===== config.mk =====
export PLATFORM = ihp-sg13g2
export DESIGN_NAME = multicycle_ctrl_flat
export DESIGN_NICKNAME = d
export VERILOG_FILES = /design/src/rtl/multicycle_ctrl_pkg.sv /design/src/rtl/multicycle_ctrl_if.sv /design/src/rtl/multicycle_ctrl_decode.sv /design/src/rtl/multicycle_ctrl.sv /design/src/flat_wrapper.sv
export SDC_FILE = /design/constraint.sdc
export NUM_CORES = 1
export LEC_CHECK = 0
export ABC_AREA = 1
export BUFFER_PORTS_ARGS = -buffer_cell sg13g2_buf_2
export CAP_MARGIN = 30
export CORE_MARGIN = 22
export CORE_UTILIZATION = 58
export CTS_CLUSTER_DIAMETER = 50
export DETAILED_ROUTE_END_ITERATION = 16
export PLACE_DENSITY = 0.95
export SETUP_SLACK_MARGIN = 0.4
export SYNTH_ARGS = -nofsm -noshare
export SYNTH_HDL_FRONTEND = slang
export SYNTH_HIERARCHICAL = 1
export SYNTH_SLANG_ARGS = --single-unit

===== constraint.sdc =====
create_clock -name i_clk -period 3.1 [get_ports i_clk]
set_input_delay 0.465 -clock i_clk [delete_from_list [all_inputs] [get_ports i_clk]]
set_output_delay 0.465 -clock i_clk [all_outputs]
set_load 0.01 [all_outputs]

===== src/rtl/multicycle_ctrl_pkg.sv =====
// Shared types and encodings for the multicycle MIPS control FSM.
package mips_ctrl_pkg;

  typedef enum logic [3:0] {
    ST_FETCH     = 4'd0,
    ST_DECODE    = 4'd1,
    ST_MEM_ADR   = 4'd2,
    ST_MEM_READ  = 4'd3,
    ST_MEM_WB    = 4'd4,
    ST_MEM_WRITE = 4'd5,
    ST_EXECUTE   = 4'd6,
    ST_ALU_WB    = 4'd7,
    ST_BRANCH    = 4'd8,
    ST_JUMP      = 4'd9,
    ST_ADDI_EX   = 4'd10,
    ST_ADDI_WB   = 4'd11
  } state_e;

  localparam logic [5:0] OP_R    = 6'b000000;
  localparam logic [5:0] OP_LW   = 6'b100011;
  localparam logic [5:0] OP_SW   = 6'b101011;
  localparam logic [5:0] OP_BEQ  = 6'b000100;
  localparam logic [5:0] OP_ADDI = 6'b001000;
  localparam logic [5:0] OP_J    = 6'b000010;

  localparam logic [1:0] ALUSRCB_B     = 2'b00;
  localparam logic [1:0] ALUSRCB_4     = 2'b01;
  localparam logic [1:0] ALUSRCB_IMM   = 2'b10;
  localparam logic [1:0] ALUSRCB_IMMSH = 2'b11;

  localparam logic [1:0] PCSRC_ALU    = 2'b00;
  localparam logic [1:0] PCSRC_ALUOUT = 2'b01;
  localparam logic [1:0] PCSRC_JUMP   = 2'b10;

  localparam logic [1:0] ALUOP_ADD   = 2'b00;
  localparam logic [1:0] ALUOP_SUB   = 2'b01;
  localparam logic [1:0] ALUOP_FUNCT = 2'b10;

  // Full set of datapath controls produced for one cycle.
  typedef struct packed {
    logic       mem_req;
    logic       mem_write;
    logic       iord;
    logic       ir_write;
    logic       pc_write;
    logic       reg_write;
    logic       reg_dst;
    logic       mem_to_reg;
    logic       alu_src_a;
    logic [1:0] alu_src_b;
    logic [1:0] pc_src;
    logic [1:0] alu_op;
  } ctrl_t;

endpackage


===== src/rtl/multicycle_ctrl_if.sv =====
// Controller <-> datapath/memory signal bundle.
interface multicycle_ctrl_if;
  logic [5:0]  i_opcode;
  logic        i_zero;
  logic        i_mem_ready;
  logic        o_mem_req;
  logic        o_mem_write;
  logic        o_iord;
  logic        o_ir_write;
  logic        o_pc_write;
  logic        o_reg_write;
  logic        o_reg_dst;
  logic        o_mem_to_reg;
  logic        o_alu_src_a;
  logic [1:0]  o_alu_src_b;
  logic [1:0]  o_pc_src;
  logic [1:0]  o_alu_op;
  logic        o_illegal;
  logic [3:0]  o_state;
  logic [31:0] o_instr_count;

  modport master (
    input  i_opcode, i_zero, i_mem_ready,
    output o_mem_req, o_mem_write, o_iord, o_ir_write, o_pc_write,
           o_reg_write, o_reg_dst, o_mem_to_reg, o_alu_src_a, o_alu_src_b,
           o_pc_src, o_alu_op, o_illegal, o_state, o_instr_count
  );

  modport slave (
    output i_opcode, i_zero, i_mem_ready,
    input  o_mem_req, o_mem_write, o_iord, o_ir_write, o_pc_write,
           o_reg_write, o_reg_dst, o_mem_to_reg, o_alu_src_a, o_alu_src_b,
           o_pc_src, o_alu_op, o_illegal, o_state, o_instr_count
  );
endinterface


===== src/rtl/multicycle_ctrl_decode.sv =====
// Combinational control-word decode from the current FSM state.
module ctrl_decode
  import mips_ctrl_pkg::*;
(
  input  state_e state_i,
  input  logic   zero_i,
  input  logic   mem_ready_i,
  output ctrl_t  ctrl_o
);

  // Per-state control word; everything not named for a state stays 0.
  always_comb begin
    ctrl_o = '0;
    case (state_i)
      ST_FETCH: begin
        ctrl_o.mem_req   = 1'b1;
        ctrl_o.alu_src_b = ALUSRCB_4;
        ctrl_o.alu_op    = ALUOP_ADD;
        ctrl_o.pc_src    = PCSRC_ALU;
        ctrl_o.ir_write  = mem_ready_i;
        ctrl_o.pc_write  = mem_ready_i;
      end
      ST_DECODE: begin
        ctrl_o.alu_src_b = ALUSRCB_IMMSH;
        ctrl_o.alu_op    = ALUOP_ADD;
      end
      ST_MEM_ADR: begin
        ctrl_o.alu_src_a = 1'b1;
        ctrl_o.alu_src_b = ALUSRCB_IMM;
        ctrl_o.alu_op    = ALUOP_ADD;
      end
      ST_MEM_READ: begin
        ctrl_o.mem_req = 1'b1;
        ctrl_o.iord    = 1'b1;
      end
      ST_MEM_WB: begin
        ctrl_o.reg_write  = 1'b1;
        ctrl_o.mem_to_reg = 1'b1;
      end
      ST_MEM_WRITE: begin
        ctrl_o.mem_req   = 1'b1;
        ctrl_o.mem_write = 1'b1;
        ctrl_o.iord      = 1'b1;
      end
      ST_EXECUTE: begin
        ctrl_o.alu_src_a = 1'b1;
        ctrl_o.alu_src_b = ALUSRCB_B;
        ctrl_o.alu_op    = ALUOP_FUNCT;
      end
      ST_ALU_WB: begin
        ctrl_o.reg_write = 1'b1;
        ctrl_o.reg_dst   = 1'b1;
      end
      ST_BRANCH: begin
        ctrl_o.alu_src_a = 1'b1;
        ctrl_o.alu_src_b = ALUSRCB_B;
        ctrl_o.alu_op    = ALUOP_SUB;
        ctrl_o.pc_src    = PCSRC_ALUOUT;
        ctrl_o.pc_write  = zero_i;
      end
      ST_JUMP: begin
        ctrl_o.pc_src   = PCSRC_JUMP;
        ctrl_o.pc_write = 1'b1;
      end
      ST_ADDI_EX: begin
        ctrl_o.alu_src_a = 1'b1;
        ctrl_o.alu_src_b = ALUSRCB_IMM;
        ctrl_o.alu_op    = ALUOP_ADD;
      end
      ST_ADDI_WB: begin
        ctrl_o.reg_write = 1'b1;
      end
      default: ;
    endcase
  end

endmodule


===== src/rtl/multicycle_ctrl.sv =====
// Multicycle MIPS main control FSM: state register, sequencing and
// retired-instruction counter. Control outputs are combinational from state.
//
// state      | meaning
// FETCH      | read instruction at PC, PC+4 -> PC on ready
// DECODE     | branch target into ALUOut, dispatch on opcode
// MEM_ADR    | A + imm -> ALUOut (LW/SW address)
// MEM_READ   | load access, wait for ready
// MEM_WB     | MDR -> rt
// MEM_WRITE  | store access, wait for ready
// EXECUTE    | R-type ALU operation
// ALU_WB     | ALUOut -> rd
// BRANCH     | compare A/B, take ALUOut when zero
// JUMP       | jump target -> PC
// ADDI_EX    | A + imm
// ADDI_WB    | ALUOut -> rt
module multicycle_ctrl
  import mips_ctrl_pkg::*;
(
  input logic               i_clk,
  input logic               i_rst,
  multicycle_ctrl_if.master bus
);

  state_e      state_q, state_d;
  state_e      dec_state;
  logic [31:0] instr_count_q, instr_count_d;
  logic        retire;
  logic        illegal;
  ctrl_t       ctrl;

  // Under reset the decoder sees FETCH with no ready, so selects show
  // their FETCH values and the fetch enables stay low.
  assign dec_state = i_rst ? ST_FETCH : state_q;

  ctrl_decode u_decode (
    .state_i     (dec_state),
    .zero_i      (bus.i_zero),
    .mem_ready_i (bus.i_mem_ready & ~i_rst),
    .ctrl_o      (ctrl)
  );

  // Next-state, illegal-opcode detection and retire strobe.
  always_comb begin
    state_d = state_q;
    illegal = 1'b0;
    retire  = 1'b0;
    case (state_q)
      ST_FETCH:     if (bus.i_mem_ready) state_d = ST_DECODE;
      ST_DECODE: begin
        case (bus.i_opcode)
          OP_LW, OP_SW: state_d = ST_MEM_ADR;
          OP_R:         state_d = ST_EXECUTE;
          OP_BEQ:       state_d = ST_BRANCH;
          OP_J:         state_d = ST_JUMP;
          OP_ADDI:      state_d = ST_ADDI_EX;
          default: begin
            state_d = ST_FETCH;
            illegal = 1'b1;
          end
        endcase
      end
      ST_MEM_ADR:   state_d = (bus.i_opcode == OP_SW) ? ST_MEM_WRITE : ST_MEM_READ;
      ST_MEM_READ:  if (bus.i_mem_ready) state_d = ST_MEM_WB;
      ST_MEM_WRITE: begin
        if (bus.i_mem_ready) begin
          state_d = ST_FETCH;
          retire  = 1'b1;
        end
      end
      ST_EXECUTE:   state_d = ST_ALU_WB;
      ST_ADDI_EX:   state_d = ST_ADDI_WB;
      ST_MEM_WB, ST_ALU_WB, ST_BRANCH, ST_JUMP, ST_ADDI_WB: begin
        state_d = ST_FETCH;
        retire  = 1'b1;
      end
      default:      state_d = ST_FETCH;
    endcase
    if (i_rst) begin
      state_d = ST_FETCH;
      illegal = 1'b0;
      retire  = 1'b0;
    end
  end

  // Counter wraps naturally at 32 bits.
  always_comb begin
    instr_count_d = instr_count_q;
    if (retire) instr_count_d = instr_count_q + 32'd1;
  end

  // State and counter registers with synchronous reset.
  always_ff @(posedge i_clk) begin
    if (i_rst) begin
      state_q       <= ST_FETCH;
      instr_count_q <= 32'd0;
    end else begin
      state_q       <= state_d;
      instr_count_q <= instr_count_d;
    end
  end

  assign bus.o_mem_req     = ctrl.mem_req   & ~i_rst;
  assign bus.o_mem_write   = ctrl.mem_write & ~i_rst;
  assign bus.o_iord        = ctrl.iord;
  assign bus.o_ir_write    = ctrl.ir_write  & ~i_rst;
  assign bus.o_pc_write    = ctrl.pc_write  & ~i_rst;
  assign bus.o_reg_write   = ctrl.reg_write & ~i_rst;
  assign bus.o_reg_dst     = ctrl.reg_dst;
  assign bus.o_mem_to_reg  = ctrl.mem_to_reg;
  assign bus.o_alu_src_a   = ctrl.alu_src_a;
  assign bus.o_alu_src_b   = ctrl.alu_src_b;
  assign bus.o_pc_src      = ctrl.pc_src;
  assign bus.o_alu_op      = ctrl.alu_op;
  assign bus.o_illegal     = illegal;
  assign bus.o_state       = state_q;
  assign bus.o_instr_count = instr_count_q;

endmodule


===== src/flat_wrapper.sv =====
// flat-port wrapper written by rule: the top's interface ports become plain ports
module multicycle_ctrl_flat import mips_ctrl_pkg::*;
  (i_clk, i_rst, bus_i_opcode, bus_i_zero, bus_i_mem_ready, bus_o_mem_req, bus_o_mem_write, bus_o_iord, bus_o_ir_write, bus_o_pc_write, bus_o_reg_write, bus_o_reg_dst, bus_o_mem_to_reg, bus_o_alu_src_a, bus_o_alu_src_b, bus_o_pc_src, bus_o_alu_op, bus_o_illegal, bus_o_state, bus_o_instr_count);
  multicycle_ctrl_if bus_i ();
  input logic i_clk;
  input logic i_rst;
  input wire logic [$bits(bus_i.i_opcode)-1:0] bus_i_opcode;
  input wire logic [$bits(bus_i.i_zero)-1:0] bus_i_zero;
  input wire logic [$bits(bus_i.i_mem_ready)-1:0] bus_i_mem_ready;
  output wire logic [$bits(bus_i.o_mem_req)-1:0] bus_o_mem_req;
  output wire logic [$bits(bus_i.o_mem_write)-1:0] bus_o_mem_write;
  output wire logic [$bits(bus_i.o_iord)-1:0] bus_o_iord;
  output wire logic [$bits(bus_i.o_ir_write)-1:0] bus_o_ir_write;
  output wire logic [$bits(bus_i.o_pc_write)-1:0] bus_o_pc_write;
  output wire logic [$bits(bus_i.o_reg_write)-1:0] bus_o_reg_write;
  output wire logic [$bits(bus_i.o_reg_dst)-1:0] bus_o_reg_dst;
  output wire logic [$bits(bus_i.o_mem_to_reg)-1:0] bus_o_mem_to_reg;
  output wire logic [$bits(bus_i.o_alu_src_a)-1:0] bus_o_alu_src_a;
  output wire logic [$bits(bus_i.o_alu_src_b)-1:0] bus_o_alu_src_b;
  output wire logic [$bits(bus_i.o_pc_src)-1:0] bus_o_pc_src;
  output wire logic [$bits(bus_i.o_alu_op)-1:0] bus_o_alu_op;
  output wire logic [$bits(bus_i.o_illegal)-1:0] bus_o_illegal;
  output wire logic [$bits(bus_i.o_state)-1:0] bus_o_state;
  output wire logic [$bits(bus_i.o_instr_count)-1:0] bus_o_instr_count;
  assign bus_i.i_opcode = bus_i_opcode;
  assign bus_i.i_zero = bus_i_zero;
  assign bus_i.i_mem_ready = bus_i_mem_ready;
  assign bus_o_mem_req = bus_i.o_mem_req;
  assign bus_o_mem_write = bus_i.o_mem_write;
  assign bus_o_iord = bus_i.o_iord;
  assign bus_o_ir_write = bus_i.o_ir_write;
  assign bus_o_pc_write = bus_i.o_pc_write;
  assign bus_o_reg_write = bus_i.o_reg_write;
  assign bus_o_reg_dst = bus_i.o_reg_dst;
  assign bus_o_mem_to_reg = bus_i.o_mem_to_reg;
  assign bus_o_alu_src_a = bus_i.o_alu_src_a;
  assign bus_o_alu_src_b = bus_i.o_alu_src_b;
  assign bus_o_pc_src = bus_i.o_pc_src;
  assign bus_o_alu_op = bus_i.o_alu_op;
  assign bus_o_illegal = bus_i.o_illegal;
  assign bus_o_state = bus_i.o_state;
  assign bus_o_instr_count = bus_i.o_instr_count;
  multicycle_ctrl u_core (.i_clk(i_clk), .i_rst(i_rst), .bus(bus_i));
endmodule

### Word-level counts from Yosys, hierarchy flattened

Cells that the tools add are included.
W data, S select, Z words.

| word-level totals | value |
|---|---|
| register bits after elaboration | 36 |
| bits of input ports | 10 |
| word-level logic and storage cells | 77 |

| operators by class | value |
|---|---|
| add/sub/neg operators | 1 |
| equality and inequality tests | 30 |
| muxes and demuxes | 25 |
| bitwise logic cells | 7 |
| reductions and logical operators | 12 |

Operator list:

| cell | number |
|---|---|
| $add A32 B1 Y32 const B | 1 |
| $eq A4 B3 Y1 const B | 8 |
| $eq A4 B4 Y1 const B | 8 |
| $pmux W4 S7 | 1 |
| $pmux W4 S5 | 1 |
| $eq A4 B2 Y1 const B | 4 |
| $mux W4 | 4 |
| $mux W1 | 13 |
| $eq A6 B6 Y1 const B | 2 |
| $eq A4 B1 Y1 const B | 2 |
| $logic_not A4 Y1 | 2 |
| $pmux W2 S2 | 2 |
| $and A1 B1 Y1 | 6 |
| $eq A6 B2 Y1 const B | 1 |
| $eq A6 B3 Y1 const B | 1 |
| $eq A6 B4 Y1 const B | 1 |
| $logic_not A6 Y1 | 1 |
| $ne A2 B2 Y1 const B | 3 |
| $pmux W2 S3 | 1 |
| $reduce_or A2 Y1 | 3 |
| $reduce_or A3 Y1 | 2 |
| $reduce_or A6 Y1 | 1 |
| $reduce_or A5 Y1 | 1 |
| $reduce_or A4 Y1 | 1 |
| 5 further kinds | 5 |

### Logic depth before layout (Yosys ltp)

Gate-level depths: netlist (run 1).

| logic depth | value |
|---|---|
| depth after elaboration | 5 |
| gate-level depth with buffers | 14 |
| mapped depth without buffers | 14 |

### Modules after synthesis

Netlist (run 1), hierarchy kept.

Modules (own cells, without submodules):

| module | instances | cells each | area an instance (um^2) | sequential area each (um^2) |
|---|---|---|---|---|
| multicycle_ctrl | 1 | 262 | 3596.1 | 1763.6 |
| ctrl_decode | 1 | 37 | 290.3 | 0.0 |

### Worst setup path after synthesis (run 1)

No wires, ideal clock.

| path | value |
|---|---|
| path type | input to output |
| start | in i_rst |
| end | out bus_o_mem_req |
| arrival | 1.361 ns |
| required time | 2.635 ns |
| slack | 1.274 ns |
| cell stages on the path | 7 |
| path buffers | 2 |
| cell sequence | buf_1 > buf_1 > nor2_1 > nand2_1 > nand2b_1 > nand3_1 > nor2b_1 |

RTL lines:

| element | line | text |
|---|---|---|
| start, declared | flat_wrapper.sv:6 | `input logic i_rst;` |
| end, declared | flat_wrapper.sv:10 | `output wire logic [$bits(bus_i.o_mem_req)-1:0] bus_o_mem_req;` |

==> impl.org, run 1 <==
** Status
- The flow ran to the end, and the final reports show no timing, DRC or antenna violations.

** Synthesis
- Average instance area after synthesis :: 13.0 µm²
- By instance count, the leading cell after synthesis is sg13g2_nand2_1.
- Flip-flop and latch count after synthesis :: 36
- Ranked by instance count, the synthesized netlist is headed by 57 x sg13g2_nand2_1, 47 x sg13g2_nor2_1, 41 x sg13g2_inv_1.
- Primary FF master, synth :: sg13g2_dfrbpq_1
- Area fraction of the dominant cell type after synthesis :: 0.454
- The mapped netlist covers 3890 µm².
- Number of distinct standard cells referenced by the synthesized netlist :: 26
- Of the total synthesized cell area, the portion taken by XOR and XNOR cells is 0.00373.
- Synth warnings :: 5
- Combinational family with the most area after synthesis :: simple AND/OR/NAND/NOR gates
- Simple-Gate Fraction of Synth Area :: 0.398
- Synth Instances :: 299
- Post-synthesis compound-gate area fraction :: 0.0658
- Of the synthesized area, sequential elements account for 0.454.
- Portion of netlist area occupied by mux cells :: 0
- Cell types with the largest area share after synthesis :: sg13g2_dfrbpq_1 45%, sg13g2_nand2_1 11%, sg13g2_nor2_1 8.8%, sg13g2_inv_1 5.7%, sg13g2_nor3_1 5.4%
- Cell type with the largest total area after synthesis :: sg13g2_dfrbpq_1

** Global route
- Wire length of the first global-routing pass :: 12700 µm
- Remaining Overflow, GRT :: 0
- The number of global-route vias before repair is 2109.
- The number of antenna violations at the first check in global routing was 0.
- In the global route stage, overall resource usage came out at 0.0704.
- Pin count of the biggest net entering global routing :: 9

** Detailed routing
- Before antenna repair, the detailed router went through 4 iterations.
- The count of nets left with antenna violations once routing finished came out at 0.
- WL per Instance :: 19.2 µm
- Total number of vias :: 2099
- Wires add up to 7870 µm.
- After detailed routing, the number of remaining DRC violations is 0.
- After detailed routing, the number of vias per cell comes to 5.13.
- Iteration-0 DRC Markers :: 123

** STA
- Final Skew :: roughly 0.0085 ns
- In the finished design, the share of the clock period the worst path needs comes to 0.605.
- Hold Vio Cnt, Final :: 0
- Derived from the worst setup path, the maximum achievable clock frequency is between 0.5 and 0.6 GHz.
- Pin slew with the least headroom to its limit :: 0.253 ns
- Pins over their fanout limit :: 0
- Final worst path period need :: 1.88 ns
- For the final routed database, the setup TNS stands at 0 ns.
- Final number of max-transition violations :: 0
- Setup repair after global routing left no endpoint under its margin.
- Smallest setup slack after layout :: 1.22 ns
- Slew headroom :: 0.899
- Setup violations remaining at the end of the flow were counted as 0.

** Clocking
- The number of gates resized after CTS was 0.
- Number of sinks on the clock net :: 36
- The root buffer cell chosen for the clock tree is sg13g2_buf_4.
- Clk buf depth :: 2
- Number of buffers added for setup after CTS :: 0
- Clock buffers created by TritonCTS :: 9
- After clock tree synthesis, the clock-pin slew on the worst setup and hold paths is 0.04 ns.
- Buffers inserted to repair hold after CTS numbered 0.
- H-tree levels :: 3
- The clock reaches the later pin of the worst-skew pair after 0.22 ns.
- TritonCTS clock tree :: built

** Placed design
- Routability cong. :: 0.537
- Number of buffer cells added on primary ports :: 61
- Once placement finished, the instance area stood at 4700 µm².
- Minimum setup slack after placement :: ~1.2 ns
- Post-DP HPWL :: 6670 µm

** Die
- Floorplan core area :: 6480 µm²
- Measured along the y axis, the die boundary spans 126 µm.
- Tap cell count :: 0
- Horizontal extent of the die :: 126 µm
- Number of rows created at floorplan :: 21
- The floorplan step defined a die boundary enclosing 15800 µm².
- During I/O placement, the number of pins put on the boundary was 62.
- For this configuration, the core starts out at a cell density of 0.600.

** Layout
- In the final layout, the share of cells above drive strength 1 is 0.218.
- In the final design database the tool counted 417 nets.
- Diode count :: 0
- Final design utilization :: 0.749
- Once layout is done, the placed cells without fillers occupy 4850 µm².
- Area growth from synthesis to layout :: 24.9%

** Setup path
- FF-to-FF path depth :: 10
- For flop-to-flop paths, the worst setup slack is around 1.6 ns.
- Reg-to-reg startpoint :: u_core/bus.o_state[2]
- The worst register-to-register path ends at u_core/bus.o_instr_count[20].
- Critical path data required time :: around 2.6 ns
- Startpoint-to-endpoint class of the critical path :: input port to output port
- Critical Path End Type :: output port
- Data on the critical path arrives at its endpoint at approximately 1.4 ns.
- In this run the worst path has a maximum fanout of 8.
- The worst setup path is launched from an input port.

** Pwr
- The worst-case IR drop observed on VDD is 1.87 mV.
- Leakage :: 122 nW
- Tot Pwr :: ~0.94 mW
- Power spread over the standard cell area amounts to 193 nW/µm².

** Worst hold path
- The worst hold path belongs to the class flop to flop.
- Destination of the worst hold path :: u_core/bus.o_instr_count[20]
- HP Start :: u_core/bus.o_instr_count[20]
- Hold Path Stages :: 2

** Flow run
- The tool flagged a number of max-cap violations equal to 0.
metal layers:
layer / track usage / wire (µm) / vias up
Metal5: 0 / 0 / -
Metal4: 0.000894 / 202 / 0
Metal3: 0.104 / 3350 / 47
Metal2: 0.187 / 4320 / 900
Metal1: - / - / 1152
area by class of cell:
cell class	count	area (µm²)
fillers	323	1620
multi-input cells	212	1820
clock buffers	9	131
clock inverters	4	21.8
repair buffers	67	597
flip-flops and latches	36	1760
tie cells	36	261
inverters	45	263
per-stage QoR:
step	instances	hold WS (ns)
4_1_cts	409	0.317
3_5_place_dp	396	0.306
5_1_grt	409	0.336
2_1_floorplan	334	0.303
6_report	409	0.314
3_3_place_gp	396	0.293
worst max-delay path, stage by stage:
cell	delay (ns)
sg13g2_buf_2	0.09
sg13g2_buf_1	0.14
sg13g2_nor2b_1	0.20
sg13g2_nor2_2	0.11
sg13g2_inv_1	0.06
sg13g2_nand2_1	0.05
sg13g2_o21ai_1	0.08
sg13g2_nor2b_1	0.11
sg13g2_buf_2	0.10
sequential cells by signal, summed over array words and instances, names as in the netlist:
name and cells:
u_core/bus.o_instr_count 32, u_core/bus.o_state 4
cell families after synthesis:
kind of cell,Yosys count
AND/OR/NAND/NOR,185
buffers and inverters,50
flip-flops,36
AO/OA/AOI/OAI,26
XOR/XNOR,1
other,1
power by group:
group | internal, mW | switching (mW)
sequential | 0.635 | 0.00531
clock | 0.110 | 0.104
combinational | 0.0306 | 0.0518
cell usage in the layout, fill, tap and decap left out, drive strengths merged:
master	n
and2	3
a21o	2
dfrbpq	36
a21oi	15
nand3	16
buf	76
o21ai	7
a221oi	1
nand2	61
nand2b	5
nor2	53
nor3	26
a22oi	1
nor4	2
xor2	1
tiehi	36
inv	49
nand4	5
nor2b	14
worst max-delay path by stage:
stage	start	endpoint	slack [ns]	cells past startpoint
floorplan	i_rst	bus_o_mem_req	1.27	7
finish	i_rst	bus_o_reg_write	1.22	9
CTS	i_rst	bus_o_reg_write	1.22	9
detailed placement	i_rst	bus_o_reg_write	1.23	9
global placement	i_rst	bus_o_reg_write	1.26	9
global route	i_rst	bus_o_reg_write	1.13	9
Power figures use the tool's default switching activity.
==> inputs of run 2 (changes only) <==
- CORE_UTILIZATION: 58 -> 54
- PLACE_DENSITY: 0.95 -> 0.93
- clock period: 3.1 -> 2 ns (I/O delays scaled with it)
==> run 2 against run 1 <==
Compared with the run above: routed wire length up 4.5%; combinational power is 59% higher; via count grew 3.3%; sequential power grew 55%; clock skew fell by 0.0020 ns; setup slack worse by 0.72 ns; design area increased by 1.0%.
==> impl.org, run 2 (same netlist as run 1, synthesis figures left out) <==
** Die
- Die Span Y :: 129 µm
- 62 I/O pins were placed.
- Number of rows created at floorplan :: 22
- The die is about 130 µm wide.
- The initial utilization of the core area, before any placement, comes to 0.553.
- In this run the standard cell core region covers 7030 µm².
- Tap cell count :: 0
- The floorplan step defined a die boundary enclosing 16600 µm².

** Pwr
- Part of the total power dissipated in the clock network :: 0.229
- Cell internal power was estimated by the tool at 1.20 mW.
- The share of total power dissipated in sequential elements is 0.681.
- The share of total power dissipated in combinational logic is 0.090.
- The analysis attributes to net switching a power of 0.255 mW.
- Max rail drop VDD :: 3.84 mV
- Dividing total power by cell area gives a power density of around 300 nW/µm².
- Leakage :: about 160 nW
- Of the total power, the share spent switching nets is 0.175.

** Layout
- The sequential cells in the finished layout cover a total of 1770 µm².
- Area of the multi-input gates :: 1830 µm²
- Number of fill cells in the layout :: approximately 340
- In the final layout, the share of cells above drive strength 1 is 0.227.
- Leaving out fill and tap cells, the most frequent cell in the layout is sg13g2_buf_2.
- Relative to the synthesized area, the layout overhead comes to 26.2%.
- Max FFs per register :: 32
- Highest-count cells in the layout ignoring fill and taps :: 62 x sg13g2_buf_2, 57 x sg13g2_nand2_1, 45 x sg13g2_inv_1, 45 x sg13g2_nor2_1, 36 x sg13g2_tiehi
- Final Net Count :: 422
- 0 antenna diodes ended up in the layout.

** Setup path
- Critical path data required time :: 2.09 ns
- Worst path slowest cell :: sg13g2_dfrbpq_1
- The worst setup path is launched from a flop.
- Of all nets on the critical path, the largest fanout is 5.
- The critical path in this run is classified as flop to flop.
- Cell breakdown of the critical path :: inv_4 > nor2_2 > nand3_1 > a21oi_2 > nand3_1 > nor3_2 > nand3_1 > a21oi_1
- Data on the critical path arrives at its endpoint at approximately 1.6 ns.
- Critical Path End Type :: flop
- For this run, the slowest stage of the critical path takes 0.25 ns.
- By instance count, the cell type seen most on the critical path is sg13g2_nand3_1.

** STA
- Final number of max-transition violations :: 0
- The number of max-fanout violations in the final report was 0.
- Pin slew with the least headroom to its limit :: 0.235 ns
- Setup total negative slack on the finished layout was measured at 0 ns.
- Derived from the worst setup path, the maximum achievable clock frequency is between 0.6 and 0.7 GHz.
- Final Skew :: 0.00649 ns
- Hold Vio Cnt, Final :: 0
- Setup violations remaining at the end of the flow were counted as 0.
- Setup repair after global routing left no endpoint under its margin.
- The routed design could run at a clock period as short as 1.50 ns.
- Portion of the clock cycle consumed by the worst path in the final layout :: 0.748
- Smallest setup slack after layout :: 0.504 ns
- Headroom to the max-slew limit came out at 0.906.

** Clocking
- After clock tree synthesis, the clock-pin slew on the worst setup and hold paths is approximately 0.04 ns.
- TritonCTS clock tree :: built
- The longest clock path from root to sink contains 2 buffers.
- H-tree levels :: 3
- Buffer cell driving the clock tree root :: sg13g2_buf_4
- Clock buffers created by TritonCTS :: 9
- CTS saw 36 sinks.
- Later-pin clock latency in the skew report :: 0.22 ns

** Detailed routing
- After detailed routing, the number of remaining DRC violations is 0.
- After detailed routing, the average wire length per cell comes to roughly 20 µm.
- The routed layout has 2169 vias.
- Post-route antenna net violation count :: 0
- The detailed router finished its first iteration with 152 violations.
- For this block, the routed nets add up to 8220 µm of wire.
- TritonRoute pass-1 iters :: 4
- Metal4 Routed Length :: 301 µm
- Detailed routing placed a total of 3140 µm of wire on Metal3.
- After detailed routing, the wire length on Metal2 is 4780 µm.
- After detailed routing, the number of vias per cell comes to 5.24.

** Worst hold path
- Worst min-delay path class :: flop to flop

** Global route
- The number of antenna violations at the first check in global routing came to 0.
- Entering global routing, the biggest net connects 9 pins.
- Wire length of the first global-routing pass :: about 13000 µm
- Global routing finished with a remaining overflow of 0.
- GRT Total Usage :: 0.0704
- The number of global-route vias before repair was 2153.

** Placed design
- Post-DP HPWL :: 6820 µm
- Minimum setup slack after placement :: 0.438 ns
- Number of buffer cells added on primary ports :: between 60 and 70
- Routability-driven placement finished with a final weighted congestion of 0.512.

** Status
- The run finished with clean final reports.

** Flow run
- Max-cap violations :: 0
-- run 2: cell count changes in the layout (fill, tap and decap cells not counted), sizes merged --
cell | before | now
buf | 76 | 81
-- run 2: layer usage --
layer   global-route usage  part of all wire  up-vias
Metal1                   -                 -     1164
Metal2               0.195              0.58      948
Metal3              0.0982              0.38       57
Metal4            0.000876             0.037        0
Metal5                   0                 0        -
-- run 2: timing repair --
item	CTS	global route
setup endpoints to repair	0	7
setup buffers	0	3
resized for setup	0	5
endpoints found under the hold margin	0	0
hold buffers	0	0
-- run 2: final timing paths --
kind / from / endpoint / slack, ns / cells after the start
worst max register to register: u_core/bus.o_state[2] / u_core/bus.o_instr_count[20] / 0.50 / 8
worst max-delay path: u_core/bus.o_state[2] / u_core/bus.o_instr_count[20] / 0.50 / 8
worst min register to register: u_core/bus.o_instr_count[21] / u_core/bus.o_instr_count[21] / 0.31 / 2
worst min-delay path: u_core/bus.o_instr_count[21] / u_core/bus.o_instr_count[21] / 0.31 / 2
-- run 2: per-stage QoR --
stage	utilization	instances	area, µm²	power (mW)	hold slack [ns]
2_1_floorplan	-	334	4140	1.09	0.303
3_3_place_gp	0.671	398	4720	1.13	0.293
3_5_place_dp	0.671	398	4720	1.13	0.302
4_1_cts	0.693	411	4870	1.46	0.314
5_1_grt	0.698	414	4900	1.51	0.327
6_report	0.698	414	4900	1.46	0.313
-- run 2: final cells by class --
type                            count  area share
Timing Repair Buffer               72       0.129
Clock buffer                        9      0.0266
Sequential cell                    36       0.360
Multi-Input combinational cell    212       0.373
Clock inverter                      4     0.00444
Tie cell                           36      0.0533
Inverter                           45      0.0536
-- run 2: worst max-delay path: cells and delay by family (launching register included) --
| family | cells | cell delay [ns] |
|---|---|---|
| AND/OR/NAND/NOR | 5 | 0.80 |
| AO/OA/AOI/OAI | 2 | 0.27 |
| flip-flops | 1 | 0.25 |
| buffers and inverters | 1 | 0.05 |
-- run 2: power by group through the flow --
| stage | combinational, mW | clock, mW | sequential (mW) |
|---|---|---|---|
| finish | 0.131 | 0.335 | 0.995 |
| global route | 0.147 | 0.367 | 0.995 |
| CTS | 0.129 | 0.343 | 0.994 |
| detailed placement | 0.128 | 0 | 1.01 |
| global placement | 0.124 | 0 | 1.00 |
| floorplan | 0.0818 | 0 | 1.00 |
==> inputs of run 3 (changes only) <==
- clock period: 2 -> 1.4 ns (I/O delays scaled with it)
==> run 3 against run 2 <==
Compared with the run above: the flow now finishes with violations (negative setup slack); flip-flop and latch count is the same; clock skew rose by 0.0076 ns; die area unchanged; clock power up 68%; setup slack worse by 0.60 ns; total power grew 61%; global-route usage rose by 2.3 points; non-clock buffer count is 123 higher; worst hold slack got worse by 0.11 ns; via count increased by 54%; combinational power rose to 2.8 times the previous value; register-to-register slack lost 0.60 ns.
==> impl.org, run 3 (same netlist as run 1, synthesis figures left out) <==
** STA
- Setup repair after global routing could not meet its margin everywhere.
- Once routing completed, OpenROAD measured the worst setup slack at -0.0941 ns.
- Pins over their fanout limit :: 0
- Final worst path period need :: ~1.5 ns
- The hold violation total from the final report was 0.
- Dividing the final minimum period by the clock period gives 1.07.
- Highest Clock Rate :: 0.669 GHz
- Final Skew :: approximately 0.014 ns
- Setup TNS :: -0.551 ns
- Slew headroom :: 0.865
- The count of pins over their slew limit came to 0.
- Pin slew with the least headroom to its limit :: 0.338 ns
- Final setup vio count :: 13
- Tightest hold margin :: ~0.2 ns

** Layout
- Once layout is complete, the utilization of the core stands at 0.921.
- The register with the most flip-flops in the layout has 32 of them.
- Final Net Count :: 545
- Share of layout cells above drive strength 1 :: 0.493
- Diode count :: 0
- Highest-count cells in the layout ignoring fill and taps :: 101 x sg13g2_buf_1, 92 x sg13g2_buf_2, 39 x sg13g2_nor2_2
- Compared with the post-synthesis result, the final layout area differs by 66.5%.
- Most frequent standard cell in the layout excluding fill and tap cells :: sg13g2_buf_1

** Global route
- Summed over all layers, the global routing overflow is 0.
- The first global-routing pass estimated roughly 17000 µm of wire.
- Initial antenna violation count :: 0
- In the global route stage, overall resource usage came out at 0.0938.
- The number of global-route vias before repair is 2613.
- Entering global routing, the biggest net connects 9 pins.

** Clocking
- Hold repair after CTS inserted 0 buffers.
- Clk buf depth :: 2
- Clock tree synthesis inserted a total of 9 buffers.
- Later-pin clock latency in the skew report :: 0.24 ns
- Clock tree synthesis found a total of 36 sinks.
- The tree is rooted in a sg13g2_buf_4.
- TritonCTS built the clock tree.
- Clock-pin slew was measured on the worst setup and hold paths at 0.05 ns.
- H-tree levels :: 3

** Detailed routing
- Total wire length after detailed routing :: ~15000 µm
- Residual DRC :: 0
- After detailed routing, the number of vias per cell comes to 6.17.
- Iteration-0 DRC Markers :: 375
- In the detailed route, the total length drawn on Metal4 is between 2000 and 3000 µm.
- Metal3 routed WL :: 5460 µm
- Total number of vias :: 3330
- The detail route stage leaves a number of antenna-violating nets equal to 0.
- Metal2 WL :: ~7300 µm
- The first TritonRoute pass finished after 4 iterations.
- After detailed routing, the average wire length per cell comes to 28.5 µm.

** Die
- Tap cell count :: 0
- Initial core utilization :: 0.553
- Number of rows created at floorplan :: 22
- Horizontal extent of the die :: 129 µm
- In this run the standard cell core region covers 7030 µm².
- Die outline area :: about 17000 µm²
- I/O pin total :: 62
- The die is 129 µm tall.

** Placed design
- At the end of routability-driven placement, the weighted congestion stood at between 0.5 and 0.6.
- Port buffering added 61 buffers.
- Prior to clock tree synthesis, the placed netlist has a worst setup slack of -0.0384 ns.
- Post-DP HPWL :: 6780 µm

** Setup path
- Element type at the critical path start :: flop
- Reg-to-reg startpoint :: u_core/bus.o_state[0]
- The setup path with the least slack is of type flop to flop.
- FF-to-FF path depth :: 11
- In this run the critical register-to-register path is captured at u_core/bus.o_instr_count[19].
- In this run the worst path has a maximum fanout of 5.
- Critical Path End Type :: flop
- For flop-to-flop paths, the worst setup slack is -0.09 ns.
- For the worst setup path, the data arrival time is 1.59 ns.
- Critical path data required time :: ~1.5 ns

** Pwr
- Leakage :: 97.9 nW
- Power spread over the standard cell area amounts to 363 nW/µm².
- Tot Pwr :: 2.35 mW
- IR analysis of the VDD net gives a maximum drop of approximately 3.5 mV.

** Flow run
- Max-cap violations in this run came to 0.

** Status
- The checks that failed: negative setup slack.
- The flow ran to the end, but the final reports show violations.

** Worst hold path
- The worst hold path was traced through 2 stages.
- Worst min-delay path class :: input port to flop
- The path with the worst hold slack has its endpoint at u_core/bus.o_state[1].
- The worst hold path begins at i_rst.
## run 3: cell types whose count changed in the layout (fill, tap and decap cells not counted), moves of 20 or more
| cell | change |
|---|---|
| sg13g2_nand2_2 | +34 |
| sg13g2_nor2_1 | -31 |
| sg13g2_dfrbpq_1 | -20 |
| sg13g2_nor3_2 | +21 |
| sg13g2_nand2_1 | -34 |
| sg13g2_dfrbpq_2 | +20 |
| sg13g2_buf_1 | +91 |
| sg13g2_nor2_2 | +31 |
| sg13g2_nor3_1 | -21 |
| sg13g2_buf_2 | +30 |
## run 3: worst max-delay path, stage by stage, from the launching register on
cell and delay [ns]:
sg13g2_dfrbpq_2 0.23, sg13g2_nand2_2 0.09, sg13g2_inv_2 0.05, sg13g2_nand3_1 0.12, sg13g2_buf_1 0.11, sg13g2_a21oi_2 0.11, sg13g2_nand3_1 0.10, sg13g2_buf_4 0.10
sg13g2_nor3_2 0.18, sg13g2_nand2_2 0.11, sg13g2_nand2_1 0.05, sg13g2_nor2b_1 0.12
## run 3: worst max path at each step
| stage | depth (start not counted) | from | end |
|---|---|---|---|
| 2_1_floorplan | 11 | u_core/bus.o_state[2] | u_core/bus.o_instr_count[19] |
| 3_3_place_gp | 10 | u_core/bus.o_state[1] | u_core/bus.o_instr_count[19] |
| 3_5_place_dp | 10 | u_core/bus.o_state[1] | u_core/bus.o_instr_count[19] |
| 4_1_cts | 10 | u_core/bus.o_state[2] | u_core/bus.o_instr_count[19] |
| 5_1_grt | 11 | u_core/bus.o_state[2] | u_core/bus.o_instr_count[26] |
| 6_report | 11 | u_core/bus.o_state[0] | u_core/bus.o_instr_count[19] |
## run 3: cell type report
type / count / area [µm²]
clock buffer: 12 / 152
timing repair buffer: 195 / 1650
inverter: 45 / 301
fill: 184 / 555
multi-input combinational: 212 / 2290
clock inverter: 4 / 21.8
sequential: 36 / 1800
tie: 36 / 261
## run 3: layer usage
layer / GRT usage / share of wire
Metal4: 0.0126 / 0.17
Metal5: 0 / 0.00059
Metal3: 0.118 / 0.35
Metal2: 0.266 / 0.47
## run 3: what timing repair did
item | in CTS | in global routing
setup endpoints to repair | 50 | 52
gates cloned | 0 | 0
resized for setup | 53 | 78
pin swaps | 38 | 42
setup buffers | 89 | 34
## run 3: stage by stage
step | cell area [µm²] | cells
final | 6470 | 540
after global routing | 6470 | 540
after CTS | 5910 | 506
after detailed placement | 4870 | 401
after global placement | 4870 | 401
after floorplan | 4350 | 334
## run 3: report_power, final
part / total (mW) / internal [mW] / switching, mW
clock network: 0.564 / 0.269 / 0.295
registers: 1.42 / 1.41 / 0.0127
logic: 0.366 / 0.150 / 0.216
